This design was run with modified .lib files in place of the original ASAP7 PDK's. Gate delays, capacitances and power were changed (see the excerpt below), so these are not the results of the original ASAP7. The PDK's .lef, .gds and wire RC files are unchanged.

## config.mk

```make
export PLATFORM = asap7
export DESIGN_NAME = ras_ckpt_restore
export DESIGN_NICKNAME = d
export VERILOG_FILES = /design/src/rtl/ras_ckpt_restore_pkg.sv /design/src/rtl/ras_ckpt_ram.sv /design/src/rtl/ras_ckpt_restore.sv
export SDC_FILE = /design/constraint.sdc
export NUM_CORES = 2
export LEC_CHECK = 0
export BUFFER_PORTS_ARGS = -buffer_cell BUFx2_ASAP7_75t_R
export CAP_MARGIN = 40
export CORE_UTILIZATION = 35
export CORNER = TC
export CTS_CLUSTER_DIAMETER = 30
export DETAILED_ROUTE_END_ITERATION = 8
export GPL_TIMING_DRIVEN = 0
export PLACE_DENSITY_LB_ADDON = 0.1
export RECOVER_POWER = 50
export SYNTH_ARGS = -nofsm -noshare
export SYNTH_HDL_FRONTEND = slang
export SYNTH_SLANG_ARGS = --single-unit
export TC_NLDM_LIB_FILES = /design/modified/asap7sc7p5t_AO_RVT_TT_nldm_211120.lib /design/modified/asap7sc7p5t_INVBUF_RVT_TT_nldm_220122.lib /design/modified/asap7sc7p5t_OA_RVT_TT_nldm_211120.lib /design/modified/asap7sc7p5t_SIMPLE_RVT_TT_nldm_211120.lib /design/modified/asap7sc7p5t_SEQ_RVT_TT_nldm_220123.lib
export TNS_END_PERCENT = 1
```

## constraint.sdc

```tcl
# times in ps, capacitances in fF
create_clock -name Clk -period 250 [get_ports Clk]
set_clock_uncertainty 10 [all_clocks]
set_input_delay 37.5 -clock Clk [delete_from_list [all_inputs] [get_ports Clk]]
set_output_delay 37.5 -clock Clk [all_outputs]
set_load 5 [all_outputs]
```

## src/rtl/ras_ckpt_restore_pkg.sv

```systemverilog
// Shared sizes, FSM encoding and the checkpoint image layout for the return-stack restore path.
package ras_ckpt_restore_pkg;
  localparam int STACKPTRW  = 4;
  localparam int STACKWIDE  = 32;
  localparam int RECURCOUNT = 7;
  localparam int LW         = STACKWIDE + RECURCOUNT;
  localparam int LINES      = 15;
  localparam int CKPTNUM    = 4;
  localparam int CKPTW      = 2;
  localparam int IDXW       = 4;

  typedef logic [CKPTW-1:0] slot_t;
  typedef logic [CKPTW:0]   cnt_t;
  typedef logic [IDXW-1:0]  idx_t;

  localparam cnt_t FULL_CNT = cnt_t'(CKPTNUM);
  localparam idx_t LAST_IDX = idx_t'(LINES - 1);

  typedef enum logic [1:0] {
    IDLE   = 2'd0,
    STREAM = 2'd1,
    DONE   = 2'd2
  } rs_state_e;

  typedef struct packed {
    logic [STACKPTRW-1:0] ptr;
    logic [LINES*LW-1:0]  lines;
  } ckpt_t;
endpackage

```

## src/rtl/ras_ckpt_ram.sv

```systemverilog
// Checkpoint image store: one write port, one combinational read port, contents not reset.
module ras_ckpt_ram
  import ras_ckpt_restore_pkg::*;
(
  input  logic  Clk,
  input  logic  we,
  input  slot_t waddr,
  input  ckpt_t wdata,
  input  slot_t raddr,
  output ckpt_t rdata
);
  ckpt_t mem [CKPTNUM];

  always_ff @(posedge Clk) begin
    if (we) mem[waddr] <= wdata;
  end

  assign rdata = mem[raddr];
endmodule

```

## src/rtl/ras_ckpt_restore.sv

```systemverilog
// Circular checkpoint buffer of return-stack images; streams a selected image back on redirect.
module ras_ckpt_restore
  import ras_ckpt_restore_pkg::*;
(
  input  logic                  Clk,
  input  logic                  Rest,
  input  logic                  SNAPVALID,
  input  logic [STACKPTRW-1:0]  SNAPPTR,
  input  logic [LINES*LW-1:0]   SNAPLINES,
  output logic [CKPTW-1:0]      SNAPID,
  output logic                  CKPTFULL,
  input  logic                  COMMIT,
  input  logic                  RESTORE,
  input  logic [CKPTW-1:0]      RESTOREID,
  output logic                  RESTVALID,
  input  logic                  RESTREADY,
  output logic [3:0]            RESTIDX,
  output logic [LW-1:0]         RESTLINE,
  output logic                  RESTDONE,
  output logic [STACKPTRW-1:0]  RESTPTR,
  output logic                  RESTERR,
  output logic                  OVERFLOW
);
  rs_state_e state_q, state_d;
  slot_t     wr_ptr_q, wr_ptr_d, rd_ptr_q, rd_ptr_d, sel_q, sel_d, rel;
  cnt_t      count_q, count_d, base_cnt;
  idx_t      idx_q, idx_d;
  logic      err_q, err_d, ovf_q, ovf_d;
  logic      restore_ok, protect, commit_ok, cap_try, cap_ok;
  ckpt_t     wr_img, rd_img;
  logic [LW-1:0] line_sel;

  always_comb begin
    rel        = RESTOREID - rd_ptr_q;
    restore_ok = RESTORE && (count_q != '0) && ({1'b0, rel} < count_q);
    base_cnt   = restore_ok ? ({1'b0, rel} + cnt_t'(1)) : count_q;
    // The slot being restored must survive a COMMIT until the stack has it back.
    protect    = restore_ok ? (rd_ptr_q == RESTOREID)
                            : ((state_q != IDLE) && (rd_ptr_q == sel_q));
    commit_ok  = COMMIT && (base_cnt != '0) && !protect;
    cap_try    = SNAPVALID && (state_q == IDLE) && !restore_ok;
    // A same-cycle COMMIT frees the oldest slot, so a full buffer can still accept.
    cap_ok     = cap_try && ((count_q != FULL_CNT) || commit_ok);

    wr_ptr_d = restore_ok ? (RESTOREID + slot_t'(1)) : (wr_ptr_q + slot_t'(cap_ok));
    rd_ptr_d = rd_ptr_q + slot_t'(commit_ok);
    count_d  = base_cnt + cnt_t'(cap_ok) - cnt_t'(commit_ok);
    err_d    = RESTORE && !restore_ok;
    ovf_d    = ovf_q || (cap_try && !cap_ok);

    state_d = state_q;
    sel_d   = sel_q;
    idx_d   = idx_q;
    if (restore_ok) begin
      state_d = STREAM;
      sel_d   = RESTOREID;
      idx_d   = '0;
    end else begin
      case (state_q)
        STREAM: if (RESTREADY) begin
          if (idx_q == LAST_IDX) state_d = DONE;
          else                   idx_d   = idx_q + idx_t'(1);
        end
        DONE:    state_d = IDLE;
        default: state_d = state_q;
      endcase
    end
  end

  always_ff @(posedge Clk or negedge Rest) begin
    if (!Rest) begin
      state_q  <= IDLE;
      wr_ptr_q <= '0;
      rd_ptr_q <= '0;
      sel_q    <= '0;
      count_q  <= '0;
      idx_q    <= '0;
      err_q    <= 1'b0;
      ovf_q    <= 1'b0;
    end else begin
      state_q  <= state_d;
      wr_ptr_q <= wr_ptr_d;
      rd_ptr_q <= rd_ptr_d;
      sel_q    <= sel_d;
      count_q  <= count_d;
      idx_q    <= idx_d;
      err_q    <= err_d;
      ovf_q    <= ovf_d;
    end
  end

  assign wr_img = ckpt_t'{SNAPPTR, SNAPLINES};

  ras_ckpt_ram u_ram (
    .Clk   (Clk),
    .we    (cap_ok),
    .waddr (wr_ptr_q),
    .wdata (wr_img),
    .raddr (sel_q),
    .rdata (rd_img)
  );

  always_comb begin
    line_sel = '0;
    for (int k = 0; k < LINES; k++) begin
      if (idx_q == idx_t'(k)) line_sel = rd_img.lines[k*LW +: LW];
    end
  end

  assign SNAPID    = wr_ptr_q;
  assign CKPTFULL  = (count_q == FULL_CNT);
  assign RESTVALID = (state_q == STREAM);
  assign RESTIDX   = idx_q;
  assign RESTLINE  = RESTVALID ? line_sel : '0;
  assign RESTDONE  = (state_q == DONE);
  assign RESTPTR   = RESTDONE ? rd_img.ptr : '0;
  assign RESTERR   = err_q;
  assign OVERFLOW  = ovf_q;
endmodule

```

## asap7_excerpts/config.mk

```make
# Excerpt of asap7/config.mk
# A value set with ?= is a default, which the design's own settings replace.
export DONT_USE_CELLS          = *x1p*_ASAP7* *xp*_ASAP7*
export DONT_USE_CELLS          += SDF* ICG*
export PLACE_DENSITY ?= 0.60
export MIN_ROUTING_LAYER       ?= M2
export MIN_CLK_ROUTING_LAYER   ?= M4
export MAX_ROUTING_LAYER       ?= M7
```

## asap7_excerpts/tech.lef

```lef
# Excerpt of asap7/lef/asap7_tech_1x_201209.lef
LAYER M2
  TYPE ROUTING ;
  DIRECTION HORIZONTAL ;
  WIDTH 0.018 ;
  PITCH 0.045 0.036 ;
END M2
LAYER M3
  TYPE ROUTING ;
  DIRECTION VERTICAL ;
  PITCH 0.036 ;
  WIDTH 0.018 ;
END M3
LAYER M4
  TYPE ROUTING ;
  DIRECTION HORIZONTAL ;
  PITCH 0.048 ;
  WIDTH 0.024 ;
END M4
LAYER M5
  TYPE ROUTING ;
  DIRECTION VERTICAL ;
  PITCH 0.048 ;
  WIDTH 0.024 ;
END M5
LAYER M6
  TYPE ROUTING ;
  DIRECTION HORIZONTAL ;
  PITCH 0.064 ;
  WIDTH 0.032 ;
END M6
LAYER M7
  TYPE ROUTING ;
  DIRECTION VERTICAL ;
  PITCH 0.064 ;
  WIDTH 0.032 ;
  TYPE ROUTING ;
  DIRECTION VERTICAL ;
END M7
# Excerpt of asap7/lef/asap7sc7p5t_28_R_1x_220121a.lef
SITE asap7sc7p5t
  CLASS CORE ;
  SIZE 0.054 BY 0.270 ;
END asap7sc7p5t
```

## asap7_excerpts/setRC.tcl

```tcl
# Excerpt of asap7/setRC.tcl
# Resistance in kohm and capacitance in fF, per um of wire. Final timing uses extracted values instead.
set_layer_rc -layer M2 -resistance 4.62311E-02 -capacitance 1.84542E-01
set_layer_rc -layer M3 -resistance 3.63251E-02 -capacitance 1.53955E-01
set_layer_rc -layer M4 -resistance 2.03083E-02 -capacitance 1.89434E-01
set_layer_rc -layer M5 -resistance 1.93005E-02 -capacitance 1.71593E-01
set_layer_rc -layer M6 -resistance 1.18619E-02 -capacitance 1.76146E-01
set_layer_rc -layer M7 -resistance 1.25311E-02 -capacitance 1.47030E-01
set_wire_rc -signal -resistance 3.23151E-02 -capacitance 1.73323E-01
set_wire_rc -clock -resistance 5.13971E-02 -capacitance 1.44549E-01
```

## asap7_excerpts/modified/cells.lib

```liberty
/* Modified .lib (not the original ASAP7 values) */
/* Excerpt of the modified library that the flow read. It holds, for a selection of cell families,
   the type with the most instances after synthesis. It also covers part of the worst setup path
   after synthesis. Some of that path's arcs have their delay table, with only the index points near
   the path's slews and loads. Where several tables fit an arc's edges, the slowest sets its delay;
   tables that set no delay on this path are left out. The other tables are samples, cut to their
   first index points. All files have the units and conditions of the first. Other cells, attributes
   and tables are omitted. */
/* /design/modified/asap7sc7p5t_AO_RVT_TT_nldm_211120.lib (modified) */
library (asap7sc7p5t_AO_RVT_TT_nldm_211120) {
  delay_model : table_lookup;
  capacitive_load_unit (1,ff);
  leakage_power_unit : "1pW";
  time_unit : "1ps";
  voltage_unit : "1V";
  input_threshold_pct_fall : 50;
  input_threshold_pct_rise : 50;
  nom_voltage : 0.7;
  output_threshold_pct_fall : 50;
  output_threshold_pct_rise : 50;
  slew_lower_threshold_pct_fall : 10;
  slew_lower_threshold_pct_rise : 10;
  slew_upper_threshold_pct_fall : 90;
  slew_upper_threshold_pct_rise : 90;
  lu_table_template (delay_template_7x7_x1) {
    variable_1 : input_net_transition;
    variable_2 : total_output_net_capacitance;
  }
  power_lut_template (power_template_7x7_x1) {
    variable_1 : input_transition_time;
    variable_2 : total_output_net_capacitance;
  }
  cell (AO21x1_ASAP7_75t_R) {
    area : 0.08748;
    leakage_power () {
      value : 64.3065;
    }
    pin (Y) {
      direction : output;
      function : "(A1 * A2) + (B)";
      internal_power () {
        related_pin : "B";
        when : "(!A1 * !A2)";
        rise_power (power_template_7x7_x1) {
          index_1 ("5, 10");
          index_2 ("0.72, 1.44");
          values ( \
            "0.0869219, 0.0904084", \
            "0.0833443, 0.0866338" \
          );
        }
      }
    }
    pin (A1) {
      direction : input;
      capacitance : 0.43926;
      rise_capacitance : 0.43926;
      fall_capacitance : 0.432508;
    }
    pin (A2) {
      direction : input;
      capacitance : 0.450316;
      rise_capacitance : 0.450316;
      fall_capacitance : 0.449992;
    }
    pin (B) {
      direction : input;
      capacitance : 0.450882;
      rise_capacitance : 0.445963;
      fall_capacitance : 0.450882;
    }
  }
  cell (AO222x2_ASAP7_75t_R) {
    area : 0.17496;
    pin (Y) {
      direction : output;
      function : "(A1 * A2) + (B1 * B2) + (C1 * C2)";
      timing () {
        related_pin : "A2";
        timing_sense : positive_unate;
        timing_type : combinational;
        when : "(A1 * B1 * !B2 * C1 * !C2)";
        cell_fall (delay_template_7x7_x1) {
          index_1 ("5, 10");
          index_2 ("1.44, 2.88");
          values ( \
            "28.3102, 31.1864", \
            "29.1696, 32.0628" \
          );
        }
      }
    }
    pin (A1) {
      direction : input;
      capacitance : 0.432888;
      rise_capacitance : 0.427203;
      fall_capacitance : 0.432888;
    }
    pin (A2) {
      direction : input;
      capacitance : 0.406586;
      rise_capacitance : 0.406581;
      fall_capacitance : 0.406586;
    }
    pin (B1) {
      direction : input;
      capacitance : 0.430074;
      rise_capacitance : 0.424833;
      fall_capacitance : 0.430074;
    }
    pin (B2) {
      direction : input;
      capacitance : 0.394246;
      rise_capacitance : 0.394246;
      fall_capacitance : 0.393251;
    }
    pin (C1) {
      direction : input;
      capacitance : 0.465424;
      rise_capacitance : 0.465424;
      fall_capacitance : 0.464713;
    }
    pin (C2) {
      direction : input;
      capacitance : 0.431172;
      rise_capacitance : 0.431172;
      fall_capacitance : 0.425491;
    }
  }
}
/* /design/modified/asap7sc7p5t_INVBUF_RVT_TT_nldm_220122.lib (modified) */
library (asap7sc7p5t_INVBUF_RVT_TT_nldm_211120) {
  lu_table_template (delay_template_7x7_x1) {
    variable_1 : input_net_transition;
    variable_2 : total_output_net_capacitance;
  }
  cell (BUFx2_ASAP7_75t_R) {
    area : 0.0729;
    leakage_power () {
      value : 55.9347;
    }
    pin (Y) {
      direction : output;
      function : "A";
      timing () {
        related_pin : "A";
        timing_sense : positive_unate;
        timing_type : combinational;
        cell_fall (delay_template_7x7_x1) {
          index_1 ("5, 10, 20, 40");
          index_2 ("2.88, 5.76");
          values ( \
            "17.8597, 22.2278", \
            "19.2765, 23.6451", \
            "22.2599, 26.5729", \
            "27.7399, 32.1257" \
          );
        }
      }
    }
    pin (A) {
      direction : input;
      capacitance : 0.379338;
      rise_capacitance : 0.379338;
      fall_capacitance : 0.379303;
    }
  }
  cell (BUFx3_ASAP7_75t_R) {
    area : 0.08748;
    pin (Y) {
      direction : output;
      function : "A";
      timing () {
        related_pin : "A";
        timing_sense : positive_unate;
        timing_type : combinational;
        cell_fall (delay_template_7x7_x1) {
          index_1 ("5, 10");
          index_2 ("5.76, 11.52");
          values ( \
            "18.7791, 24.2986", \
            "20.1886, 25.7268" \
          );
        }
      }
    }
    pin (A) {
      direction : input;
      capacitance : 0.447009;
      rise_capacitance : 0.447009;
      fall_capacitance : 0.446992;
    }
  }
  cell (INVx1_ASAP7_75t_R) {
    area : 0.04374;
    leakage_power () {
      value : 32.23;
    }
    pin (Y) {
      direction : output;
      function : "!A";
      timing () {
        related_pin : "A";
        timing_sense : negative_unate;
        timing_type : combinational;
        cell_rise (delay_template_7x7_x1) {
          index_1 ("5, 10, 20");
          index_2 ("0.72, 1.44");
          values ( \
            "3.93708, 5.60951", \
            "4.95864, 6.62106", \
            "6.60812, 8.7031" \
          );
        }
      }
    }
    pin (A) {
      direction : input;
      capacitance : 0.570334;
      rise_capacitance : 0.570334;
      fall_capacitance : 0.570075;
    }
  }
}
/* /design/modified/asap7sc7p5t_OA_RVT_TT_nldm_211120.lib (modified) */
library (asap7sc7p5t_OA_RVT_TT_nldm_211120) {
  lu_table_template (delay_template_7x7_x1) {
    variable_1 : input_net_transition;
    variable_2 : total_output_net_capacitance;
  }
  cell (OA211x2_ASAP7_75t_R) {
    area : 0.11664;
    leakage_power () {
      value : 83.9764;
    }
    pin (Y) {
      direction : output;
      function : "(A1 * B * C) + (A2 * B * C)";
    }
    pin (A1) {
      direction : input;
      capacitance : 0.483211;
      rise_capacitance : 0.478292;
      fall_capacitance : 0.483211;
    }
    pin (A2) {
      direction : input;
      capacitance : 0.511739;
      rise_capacitance : 0.511484;
      fall_capacitance : 0.511739;
    }
    pin (B) {
      direction : input;
      capacitance : 0.389874;
      rise_capacitance : 0.389874;
      fall_capacitance : 0.383674;
    }
    pin (C) {
      direction : input;
      capacitance : 0.400409;
      rise_capacitance : 0.400409;
      fall_capacitance : 0.391897;
    }
  }
  cell (OA21x2_ASAP7_75t_R) {
    area : 0.10206;
    pin (Y) {
      direction : output;
      function : "(A1 * B) + (A2 * B)";
      timing () {
        related_pin : "A2";
        timing_sense : positive_unate;
        timing_type : combinational;
        cell_fall (delay_template_7x7_x1) {
          index_1 ("5, 10, 20");
          index_2 ("2.88, 5.76");
          values ( \
            "14.9616, 18.1187", \
            "15.7175, 18.8668", \
            "17.4496, 20.6069" \
          );
        }
      }
    }
    pin (A1) {
      direction : input;
      capacitance : 0.549137;
      rise_capacitance : 0.541674;
      fall_capacitance : 0.549137;
    }
    pin (A2) {
      direction : input;
      capacitance : 0.579042;
      rise_capacitance : 0.578085;
      fall_capacitance : 0.579042;
    }
    pin (B) {
      direction : input;
      capacitance : 0.566927;
      rise_capacitance : 0.566927;
      fall_capacitance : 0.55946;
    }
  }
}
/* /design/modified/asap7sc7p5t_SIMPLE_RVT_TT_nldm_211120.lib (modified) */
library (asap7sc7p5t_SIMPLE_RVT_TT_nldm_211120) {
  lu_table_template (delay_template_7x7_x1) {
    variable_1 : input_net_transition;
    variable_2 : total_output_net_capacitance;
  }
  power_lut_template (power_template_7x7_x1) {
    variable_1 : input_transition_time;
    variable_2 : total_output_net_capacitance;
  }
  cell (AND2x2_ASAP7_75t_R) {
    area : 0.08748;
    leakage_power () {
      value : 68.9016;
    }
    pin (Y) {
      direction : output;
      function : "(A * B)";
      timing () {
        related_pin : "A";
        timing_sense : positive_unate;
        timing_type : combinational;
        cell_rise (delay_template_7x7_x1) {
          index_1 ("5, 10, 20");
          index_2 ("1.44, 2.88, 5.76");
          values ( \
            "11.1843, 13.2467, 16.8299", \
            "11.8815, 13.9376, 17.5346", \
            "13.2102, 15.2628, 18.8506" \
          );
        }
      }
    }
    pin (A) {
      direction : input;
      capacitance : 0.347995;
      rise_capacitance : 0.347995;
      fall_capacitance : 0.338474;
    }
    pin (B) {
      direction : input;
      capacitance : 0.378952;
      rise_capacitance : 0.378738;
      fall_capacitance : 0.378952;
    }
  }
  cell (FAx1_ASAP7_75t_R) {
    area : 0.20412;
    leakage_power () {
      value : 150.654;
    }
    pin (CON) {
      direction : output;
      function : "(!A * !B) + (!A * !CI) + (!B * !CI)";
      timing () {
        related_pin : "A";
        timing_sense : negative_unate;
        timing_type : combinational;
        cell_rise (delay_template_7x7_x1) {
          index_1 ("5, 10");
          index_2 ("0.72, 1.44, 2.88");
          values ( \
            "13.0176, 16.8363, 24.4319", \
            "14.102, 17.9571, 25.5433" \
          );
        }
      }
    }
    pin (SN) {
      direction : output;
      function : "(A * B * !CI) + (A * !B * CI) + (!A * B * CI) + (!A * !B * !CI)";
    }
    pin (A) {
      direction : input;
      capacitance : 1.64426;
      rise_capacitance : 1.64096;
      fall_capacitance : 1.64426;
    }
    pin (B) {
      direction : input;
      capacitance : 1.79704;
      rise_capacitance : 1.79627;
      fall_capacitance : 1.79704;
    }
    pin (CI) {
      direction : input;
      capacitance : 1.34501;
      rise_capacitance : 1.34307;
      fall_capacitance : 1.34501;
    }
  }
  cell (NAND2x1_ASAP7_75t_R) {
    area : 0.08748;
    leakage_power () {
      value : 60.2154;
    }
    pin (Y) {
      direction : output;
      function : "(!A) + (!B)";
      timing () {
        related_pin : "A";
        timing_sense : negative_unate;
        timing_type : combinational;
        cell_rise (delay_template_7x7_x1) {
          index_1 ("5, 10, 20");
          index_2 ("0.72, 1.44");
          values ( \
            "9.96202, 12.8076", \
            "11.6088, 14.5478", \
            "15.1207, 18.0043" \
          );
        }
      }
    }
    pin (A) {
      direction : input;
      capacitance : 0.851557;
      rise_capacitance : 0.851557;
      fall_capacitance : 0.820415;
    }
    pin (B) {
      direction : input;
      capacitance : 0.851685;
      rise_capacitance : 0.850405;
      fall_capacitance : 0.851685;
    }
  }
  cell (NOR2x1_ASAP7_75t_R) {
    area : 0.08748;
    leakage_power () {
      value : 59.9058;
    }
    pin (Y) {
      direction : output;
      function : "(!A * !B)";
      timing () {
        related_pin : "A";
        timing_sense : negative_unate;
        timing_type : combinational;
        cell_rise (delay_template_7x7_x1) {
          index_1 ("5, 10, 20");
          index_2 ("0.72, 1.44, 2.88");
          values ( \
            "9.21118, 11.9957, 17.4812", \
            "10.7035, 13.51, 19.024", \
            "13.0728, 16.1957, 21.7393" \
          );
        }
      }
      internal_power () {
        related_pin : "B";
        rise_power (power_template_7x7_x1) {
          index_1 ("5, 10");
          index_2 ("0.72, 1.44, 2.88");
          values ( \
            "0.193869, 0.197668, 0.200399", \
            "0.187722, 0.193569, 0.195191" \
          );
        }
      }
    }
    pin (A) {
      direction : input;
      capacitance : 0.741006;
      rise_capacitance : 0.71317;
      fall_capacitance : 0.741006;
    }
    pin (B) {
      direction : input;
      capacitance : 0.752713;
      rise_capacitance : 0.752713;
      fall_capacitance : 0.750885;
    }
  }
  cell (OR2x2_ASAP7_75t_R) {
    area : 0.08748;
    leakage_power () {
      value : 76.5949;
    }
    pin (Y) {
      direction : output;
      function : "(A) + (B)";
    }
    pin (A) {
      direction : input;
      capacitance : 0.430709;
      rise_capacitance : 0.421139;
      fall_capacitance : 0.430709;
    }
    pin (B) {
      direction : input;
      capacitance : 0.442649;
      rise_capacitance : 0.442649;
      fall_capacitance : 0.441625;
    }
  }
  cell (OR5x1_ASAP7_75t_R) {
    area : 0.11664;
    pin (Y) {
      direction : output;
      function : "(A) + (B) + (C) + (D) + (E)";
      timing () {
        related_pin : "E";
        timing_sense : positive_unate;
        timing_type : combinational;
        cell_fall (delay_template_7x7_x1) {
          index_1 ("5, 10");
          index_2 ("0.72, 1.44");
          values ( \
            "36.7968, 40.4885", \
            "37.6894, 41.3513" \
          );
        }
      }
    }
    pin (A) {
      direction : input;
      capacitance : 0.439162;
      rise_capacitance : 0.439162;
      fall_capacitance : 0.438002;
    }
    pin (B) {
      direction : input;
      capacitance : 0.399217;
      rise_capacitance : 0.389433;
      fall_capacitance : 0.399217;
    }
    pin (C) {
      direction : input;
      capacitance : 0.397805;
      rise_capacitance : 0.38774;
      fall_capacitance : 0.397805;
    }
    pin (D) {
      direction : input;
      capacitance : 0.398341;
      rise_capacitance : 0.388485;
      fall_capacitance : 0.398341;
    }
    pin (E) {
      direction : input;
      capacitance : 0.430052;
      rise_capacitance : 0.419483;
      fall_capacitance : 0.430052;
    }
  }
  cell (TIEHIx1_ASAP7_75t_R) {
    area : 0.04374;
    leakage_power () {
      value : 0.394575;
    }
    pin (H) {
      direction : output;
      function : "1";
    }
  }
  cell (XNOR2x2_ASAP7_75t_R) {
    area : 0.16038;
    leakage_power () {
      value : 163.211;
    }
    pin (Y) {
      direction : output;
      function : "(A * B) + (!A * !B)";
      timing () {
        related_pin : "A";
        timing_sense : positive_unate;
        timing_type : combinational;
        when : "B";
        cell_rise (delay_template_7x7_x1) {
          index_1 ("5, 10");
          index_2 ("1.44, 2.88, 5.76");
          values ( \
            "14.3002, 16.7136, 20.8581", \
            "15.0542, 17.4673, 21.6126" \
          );
        }
      }
    }
    pin (A) {
      direction : input;
      capacitance : 0.671132;
      rise_capacitance : 0.668191;
      fall_capacitance : 0.671132;
    }
    pin (B) {
      direction : input;
      capacitance : 0.64884;
      rise_capacitance : 0.64884;
      fall_capacitance : 0.576681;
    }
  }
}
/* /design/modified/asap7sc7p5t_SEQ_RVT_TT_nldm_220123.lib (modified) */
library (asap7sc7p5t_SEQ_RVT_TT_nldm_220123) {
  lu_table_template (delay_template_7x7) {
    variable_1 : input_net_transition;
    variable_2 : total_output_net_capacitance;
  }
  power_lut_template (passive_power_template_7x1) {
    variable_1 : input_transition_time;
  }
  cell (DFFASRHQNx1_ASAP7_75t_R) {
    area : 0.37908;
    pin (QN) {
      direction : output;
      function : "IQN";
      timing () {
        related_pin : "CLK";
        timing_sense : non_unate;
        timing_type : rising_edge;
        cell_fall (delay_template_7x7) {
          index_1 ("5, 10");
          index_2 ("0.72, 1.44");
          values ( \
            "46.5615, 51.7384", \
            "48.0847, 53.2735" \
          );
        }
      }
    }
    pin (CLK) {
      direction : input;
      capacitance : 0.324029;
      rise_capacitance : 0.324029;
      fall_capacitance : 0.322767;
    }
    pin (D) {
      direction : input;
      capacitance : 0.393175;
      rise_capacitance : 0.393175;
      fall_capacitance : 0.391128;
    }
    pin (RESETN) {
      direction : input;
      capacitance : 0.517853;
      rise_capacitance : 0.517853;
      fall_capacitance : 0.516127;
    }
    pin (SETN) {
      direction : input;
      capacitance : 0.755615;
      rise_capacitance : 0.754068;
      fall_capacitance : 0.755615;
    }
    ff (IQN,IQNN) {
      clear : "!SETN";
      clocked_on : "CLK";
      next_state : "!D";
      preset : "!RESETN";
    }
  }
  cell (DFFHQNx1_ASAP7_75t_R) {
    area : 0.2916;
    leakage_power () {
      value : 96.4895;
    }
    pin (QN) {
      direction : output;
      function : "IQN";
    }
    pin (CLK) {
      direction : input;
      capacitance : 0.332315;
      rise_capacitance : 0.332127;
      fall_capacitance : 0.332315;
      internal_power () {
        when : "(!D * !QN)";
        fall_power (passive_power_template_7x1) {
          index_1 ("5, 10, 20");
          values ( \
            "0.390209, 0.387875, 0.383864" \
          );
        }
      }
    }
    pin (D) {
      direction : input;
      capacitance : 0.391175;
      rise_capacitance : 0.391175;
      fall_capacitance : 0.388994;
    }
    ff (IQN,IQNN) {
      clocked_on : "CLK";
      next_state : "!D";
    }
  }
}
```

# results with the modified .lib
== Word level (Yosys, flattened, before mapping) ==
Memory sizes are Yosys's and may differ from the RTL's.
Index checks and enable logic that the tools add are counted.

* $mul: 0
* $add $sub $neg: 8
* Order comparisons: 1
* Shift-type cells: 0
* Divide/modulo/power cells: 0
* Bitwise logic cells: 0
* Mux-type cells: 30
* Reductions and logical operators: 25
* Equal/unequal tests: 23

{| class="wikitable"
|+ Operator list
! kind !! count
|-
| 39-bit two-way mux || 16
|-
| 4-bit == test, second input constant || 7
|-
| 4-bit two-way mux || 5
|-
| 4-bit by 3-bit == test with 1-bit output, second input constant || 4
|-
| 1-bit logical AND || 10
|-
| 3-bit nonzero test || 3
|-
| 4-bit by 2-bit == test with 1-bit output, second input constant || 2
|-
| 2-bit two-way mux || 4
|-
| 3-bit by 1-bit inequality test with 1-bit output, second input constant || 2
|-
| 3-bit AND reduction || 2
|-
| 2-bit nonzero test || 3
|-
| 2-bit by 1-bit adder with 2-bit output || 2
|-
| 4-bit by 1-bit adder with 4-bit output, second input constant || 1
|-
| 2-bit == test || 2
|-
| 4-bit by 1-bit == test with 1-bit output, second input constant || 1
|-
| 4-bit zero test || 1
|-
| 2-bit one-hot mux with 2 select lines || 1
|-
| 2-bit by 1-bit adder with 3-bit output, second input constant || 1
|-
| 3-bit by 1-bit adder with 3-bit output || 1
|-
| 3-bit == test, second input constant || 1
|-
| 1-bit zero test || 3
|-
| 2-bit by 3-bit less-than comparator with 1-bit output || 1
|-
| 1-bit two-way mux || 3
|-
| 3-bit two-way mux || 1
|-
| other kinds (9) || 10
|}

* Memories: 1
* Input port bits: 597
* Logic and storage cells: 96
* Flip-flop bits (word level): 17
* Bits in writable memories: 2356
* Latch bits: 0
* Memory bits (read-only): 0

{| class="wikitable"
|+ Memories
! memory !! depth !! bits a word !! rd ports !! clocked after memory_dff !! write ports !! line !! RTL
|-
| u_ram.mem || 4 || 589 || 1 || 0 || 1 || ras_ckpt_ram.sv:12 || <nowiki>ckpt_t mem [CKPTNUM];</nowiki>
|}

== Depth between registers and ports, before layout ==
* Depth after elaboration: 17
* Gate-level depth with buffers: 11
* Depth with buffers taken out: 8

== Hierarchy ==
Synthesis repeated with hierarchy kept, for this count alone.

* Cell total of the unflattened synthesis: 13927
* Area, all modules: 1695.027 um^2

{| class="wikitable"
|+ Modules (own cells, without submodules)
! module !! sequential area each (um^2) !! times used !! area each (um^2) !! cells an instance
|-
| ras_ckpt_ram || 687.010 || 1 || 1593.565 || 13030
|-
| ras_ckpt_restore || 6.444 || 1 || 101.462 || 897
|}

== Worst setup path before layout ==
No wires, ideal clock.

* Path kind: register -> output
* Start: reg sel_q[0]
* End: out RESTLINE[35]
* Buffers on the path: 4
* Required time: 202.5 ps
* Arrival: 236.7 ps
* Cell stages (with the launch flop): 10
* Slack: -34.2 ps
* Cell sequence: DFFASRHQNx1 -> BUFx6f -> BUFx6f -> BUFx3 -> BUFx2 -> OA211x2 -> AO21x1 -> AO222x2 -> OR5x1 -> OA21x2

* Cells in the longest elaborated chain, start to end: 17

{| class="wikitable"
|+ RTL lines
! what !! line !! RTL
|-
| start: declaration || ras_ckpt_restore.sv:25 || <nowiki>slot_t wr_ptr_q, wr_ptr_d, rd_ptr_q, rd_ptr_d, sel_q, sel_d, rel;</nowiki>
|-
| start signal: assignment || ras_ckpt_restore.sv:84 || <nowiki>sel_q <= sel_d;</nowiki>
|-
| memory 4 x 589 bit (*) || -- ||
|-
| 39-bit two-way mux (14 in series) || ras_ckpt_restore.sv:106 || <nowiki>if (idx_q == idx_t'(k)) line_sel = rd_img.lines[k*LW +: LW];</nowiki>
|-
| 39-bit two-way mux (*) || ras_ckpt_restore.sv:106 ||
|-
| 39-bit two-way mux (*) || ras_ckpt_restore.sv:114 || <nowiki>assign RESTLINE = RESTVALID ? line_sel : '0;</nowiki>
|-
| end: declaration || ras_ckpt_restore.sv:18 || <nowiki>output logic [LW-1:0] RESTLINE,</nowiki>
|}

Mark *: on every way between the ends. The rest lies on a longest branch, timed or not.

== Worst setup path in the final report ==
* Start: reg sel_q[0]
* End: out RESTLINE[4]

The elaborated chain is that of the path after synthesis.

== Cells and area after synthesis, for the excerpt's cell types ==
{| class="wikitable"
|+ Cells by type
! cell type !! count !! total area (um^2)
|-
| AO21x1 || 2544 || 222.549
|-
| DFFHQNx1 || 2356 || 687.010
|-
| NOR2x1 || 1775 || 155.277
|-
| INVx1 || 1102 || 48.201
|-
| NAND2x1 || 1047 || 91.592
|-
| OA211x2 || 1039 || 121.189
|-
| AND2x2 || 644 || 56.337
|-
| BUFx2 || 552 || 40.241
|-
| OA21x2 || 484 || 49.397
|-
| BUFx3 || 328 || 28.693
|-
| OR2x2 || 93 || 8.136
|-
| OR5x1 || 69 || 8.048
|-
| AO222x2 || 35 || 6.124
|-
| DFFASRHQNx1 || 17 || 6.444
|-
| XNOR2x2 || 7 || 1.123
|-
| FAx1 || 1 || 0.204
|-
| TIEHIx1 || 1 || 0.044
|-
| other types (19) || 373 || 43.871
|-
| all cells || 12467 || 1574.480
|}

== Slew, load and delay along the worst setup path after synthesis ==
No wires, ideal clock.

* Path kind: register -> output
* Launch clock arrival: 0.0 ps

{| class="wikitable"
|+ Arc by arc
! cell type !! arc !! transitions !! input transition (ps) !! fanout !! load capacitance (fF) !! arc delay (ps) !! output arrival (ps)
|-
| DFFASRHQNx1 || CLK -> QN || rise -> fall || 0.0 || 1 || 0.85 || 46.0 || 46.0
|-
| BUFx6f || A -> Y || fall -> fall || 20.0 || 5 || 4.08 || 18.4 || 64.4
|-
| BUFx6f || A -> Y || fall -> fall || 7.9 || 10 || 4.27 || 14.9 || 79.3
|-
| BUFx3 || A -> Y || fall -> fall || 7.9 || 10 || 7.83 || 21.6 || 100.9
|-
| BUFx2 || A -> Y || fall -> fall || 18.2 || 10 || 4.44 || 24.1 || 125.0
|-
| OA211x2 || A1 -> Y || fall -> fall || 16.2 || 1 || 0.45 || 17.4 || 142.4
|-
| AO21x1 || B -> Y || fall -> fall || 6.7 || 1 || 0.41 || 12.9 || 155.3
|-
| AO222x2 || A2 -> Y || fall -> fall || 5.2 || 1 || 0.43 || 26.3 || 181.6
|-
| OR5x1 || E -> Y || fall -> fall || 7.9 || 1 || 0.58 || 36.6 || 218.2
|-
| OA21x2 || A2 -> Y || fall -> fall || 12.2 || 1 || 5.00 || 18.4 || 236.7
|}

* Arrival: 236.7 ps
* Required time: 202.5 ps
* Slack: -34.2 ps

# results with the modified .lib
==> impl_metrics.env <==
export IMPL_crit_chain="BUFx6f -> BUFx4f -> BUFx6f -> BUFx12f -> BUFx12f -> OA211x2 -> OA21x2 -> OR5x2 -> OA21x2 -> BUFx2"
export IMPL_leakage_nw=1020
export IMPL_initialDrtViolationCount=3625
export IMPL_yosys_area_share_adder_pct=0.0130
export IMPL_synth_seq_cells=2373
export IMPL_crit_family="buffers and inverters"
export IMPL_fin_crit_ps=533
export IMPL_path_class="reg2out"
export IMPL_reg2reg_depth=10
export IMPL_holdPathEnd="u_ram.mem[0][357]"
export IMPL_run_status="complete, but fails checks"
export IMPL_cts_buffers=167
export IMPL_synth_seq_area_share_pct=44.0
export IMPL_synth_xor_xnor_area_share_pct=0.132
export IMPL_post_dp_hpwl_um=67700
export IMPL_power_density_nw_per_um2=19400
export IMPL_instances_no_fill=17800
export IMPL_syn_inst=12500
export IMPL_die_width_um=69.1
export IMPL_dpl_cell_count=13900
export IMPL_cts_num_sinks=2373
export IMPL_yosys_area_share_simple_pct=20.9
export IMPL_rows=248
export IMPL_violations="setup timing"
export IMPL_end_kind="output pin"
export IMPL_hold_path_class="in2reg"
export IMPL_grt_pass1_vias=122000
export IMPL_hold_viol=0
export IMPL_period_share_pct=213
export IMPL_cts_max_path_buffers=4
export IMPL_slew_viol_final=0
export IMPL_setup_viol=2416
export IMPL_dpl_cell_area_um2=1650
export IMPL_synth_compound_area_share_pct=26.4
export IMPL_grt_max_degree=22
export IMPL_areaGrowthSynthToFinish_pct=28.4
export IMPL_vias=157000
export IMPL_die_y_um=69.1
export IMPL_cp_start_kind="flip-flop"
export IMPL_htreeDepth=4
export IMPL_vias_per_cell=8.85
export IMPL_drt_antenna_violating_nets=0
export IMPL_peakVddDrop_mv=11.3
export IMPL_crit_path_top_delay_cell="OR5x2"
export IMPL_setup_ws_ps=-283
export IMPL_reg2reg_slack_ps=-115
export IMPL_tightest_slew_ps=140
export IMPL_portBuffers=649
export IMPL_num_io_pins=651
export IMPL_min_delay_start="SNAPLINES[357]"
export IMPL_yosysUniqueCellTypes=36
export IMPL_wire_per_inst_um=5.26
export IMPL_r2r_end="u_ram.mem[1][252]"
export IMPL_drive_above_1_share_pct=46.5
export IMPL_start_util_pct=35.1
export IMPL_ys_flop_type="DFFHQNx1"
export IMPL_grt_setup_unrepaired="yes"
export IMPL_syn_avg_cell_area_um2=0.126
export IMPL_synth_comb_area_leader="compound AO/OA/AOI/OAI gates"
export IMPL_clock_latency_ps=102
export IMPL_core_area_um2=4490
export IMPL_grtUsageTotal_pct=22.2
export IMPL_finalWeightedCongestion=0.754
export IMPL_grt_pass1_wl_um=114000
export IMPL_required_ps=203
export IMPL_grt_ovfl_total=0
export IMPL_fin_area_um2=2020
export IMPL_maxSlewHeadroom_pct=56.2
export IMPL_critical_path_arrival_ps=485
export IMPL_fmax_ghz=1.88
export IMPL_clk_pin_slew_ps=11
export IMPL_drv_cap=0
export IMPL_path_buf_inv=6
export IMPL_max_stage_delay_ps=58
export IMPL_crit_fanout=10
export IMPL_cts_tree="done"
export IMPL_rr_startpoint="sel_q[1]"
export IMPL_yosysWarningCount=1
export IMPL_hold_depth=6
export IMPL_dieArea_um2=4770
export IMPL_drt_first_pass_iters=6
export IMPL_wl_um=93600
export IMPL_netlist_area_um2=1570
export IMPL_num_antenna_cells=0
export IMPL_detail_route_drc_violations=0
export IMPL_nNetsFinal=17500
export IMPL_synthArstFlopShare_pct=0.716
export IMPL_cts_root_buf="BUFx16f"
metal layers:
layer / vias to the layer above / GRT usage [%] / routed length [um]
M1: 50100 / - / -
M5: 210 / 12.4 / 8190
M2: 86800 / 42.8 / 28300
M4: 2890 / 14.7 / 16700
M7: - / 0.0275 / 97
M6: 30 / 0.279 / 321
M3: 17200 / 40.3 / 40000
sequential cells by signal, indices dropped and copies added, names as in the netlist:
register and count:
u_ram.mem 2356, RESTIDX 4, count_q 3, SNAPID 2
rd_ptr_q 2, sel_q 2, state_q 2, OVERFLOW 1
RESTERR 1
worst register-to-register path, stage by stage (launching register included):
cell	delay, ps
DFFASRHQNx1	48
BUFx4f	23
XOR2x2	28
OR3x1	18
AO21x1	23
AND5x1	26
BUFx6f	19
BUFx12f	39
BUFx6f	39
BUFx3	57
AO21x2	20
through the flow:
stage / worst slack [ps] / utilization (%) / TNS [ps] / power (W) / hold slack (ps)
2_1_floorplan: -28.3 / - / -1134 / 0.0174 / 8.67
3_3_place_gp: -215 / 36.8 / -154282 / 0.0252 / 34.1
3_5_place_dp: -215 / 36.8 / -155799 / 0.0252 / 34.4
4_1_cts: -276 / 43.7 / -160996 / 0.0371 / -76.0
5_1_grt: -277 / 45.1 / -195155 / 0.0388 / -0.295
6_report: -283 / 45.1 / -206368 / 0.0391 / 3.05
placed cells by master, fill, tap and decap left out, types with 101 or more instances in the layout:
cell and instances:
INVx1 1101, OAI21x1 101, AND2x2 644, OA211x2 1039, NOR2x1 1775, DFFHQNx1 2356
BUFx4f 170, BUFx6f 139, BUFx24 153, AO21x1 2535, BUFx2 4484, NAND2x1 1041
BUFx3 427, OA21x2 484
cell families (layout without fill, tap and decap cells):
| logic type | after synthesis | after routing |
|---|---|---|
| compound gates | 4248 | 4248 |
| simple gates | 3730 | 3730 |
| flops | 2373 | 2373 |
| buf+inv | 2101 | 6647 |
| xor+xnor | 13 | 13 |
| fa+ha+maj | 1 | 1 |
| other cells | 1 | 17 |
area by class of cell:
class	count	area [um^2]
buffer	999	107
clock buffer	239	81.7
clock inverter	50	5.51
fill	23500	2460
inverter	1102	48.2
multi-input combinational	7992	749
sequential	2373	693
tap	746	21.8
tie	17	0.744
timing repair buffer	4256	315
timing repair inverter	1	0.0583
cells in the mapped netlist (4+ instances only):
library cell / n / area share (%)
OA211x2: 1039 / 7.7
INVx1: 1102 / 3.1
AND2x2: 644 / 3.6
OR4x1: 47 / 0.30
NAND2x1: 1047 / 5.8
DFFHQNx1: 2356 / 44
BUFx6f: 49 / 0.45
BUFx12f: 4 / 0.067
AND3x1: 19 / 0.11
XOR2x2: 6 / 0.061
AO21x1: 2544 / 14
AO21x2: 30 / 0.19
NOR2x1: 1775 / 9.9
AND4x1: 10 / 0.065
OR5x1: 69 / 0.51
OR2x2: 93 / 0.52
BUFx2: 552 / 2.6
OR3x1: 21 / 0.12
OAI21x1: 101 / 0.75
AO222x2: 35 / 0.39
XNOR2x2: 7 / 0.071
DFFASRHQNx1: 17 / 0.41
OA21x2: 484 / 3.1
BUFx4f: 66 / 0.49
AO32x1: 5 / 0.037
AO221x1: 5 / 0.046
BUFx3: 328 / 1.8
power by group:
group / switching, W / total, W / internal (W)
clock: 0.00370 / 0.0108 / 0.00714
combinational: 0.0129 / 0.0203 / 0.00739
sequential: 0.000115 / 0.00805 / 0.00793
total: 0.0167 / 0.0391 / 0.0225
what timing repair did:
item / 4_1_cts / 5_1_grt
endpoints found under the hold margin: 2390 / 617
endpoints found under the setup margin: 2417 / 2417
pin swaps: 34 / 50
cloned: 2 / 6
resized for setup: 448 / 186
setup buffers: 19 / 50
hold buffers: 2841 / 690
worst max path at each step:
| stage | from | endpoint | slack, ps | depth (start not counted) |
|---|---|---|---|---|
| finish | sel_q[0] | RESTLINE[4] | -283 | 10 |
| global route | sel_q[0] | RESTLINE[4] | -277 | 10 |
| CTS | sel_q[0] | RESTLINE[18] | -276 | 12 |
| detailed placement | sel_q[1] | RESTLINE[37] | -215 | 11 |
| global placement | sel_q[1] | RESTLINE[37] | -215 | 11 |
| floorplan | sel_q[0] | RESTLINE[18] | -28 | 10 |
Power figures use the tool's default switching activity.
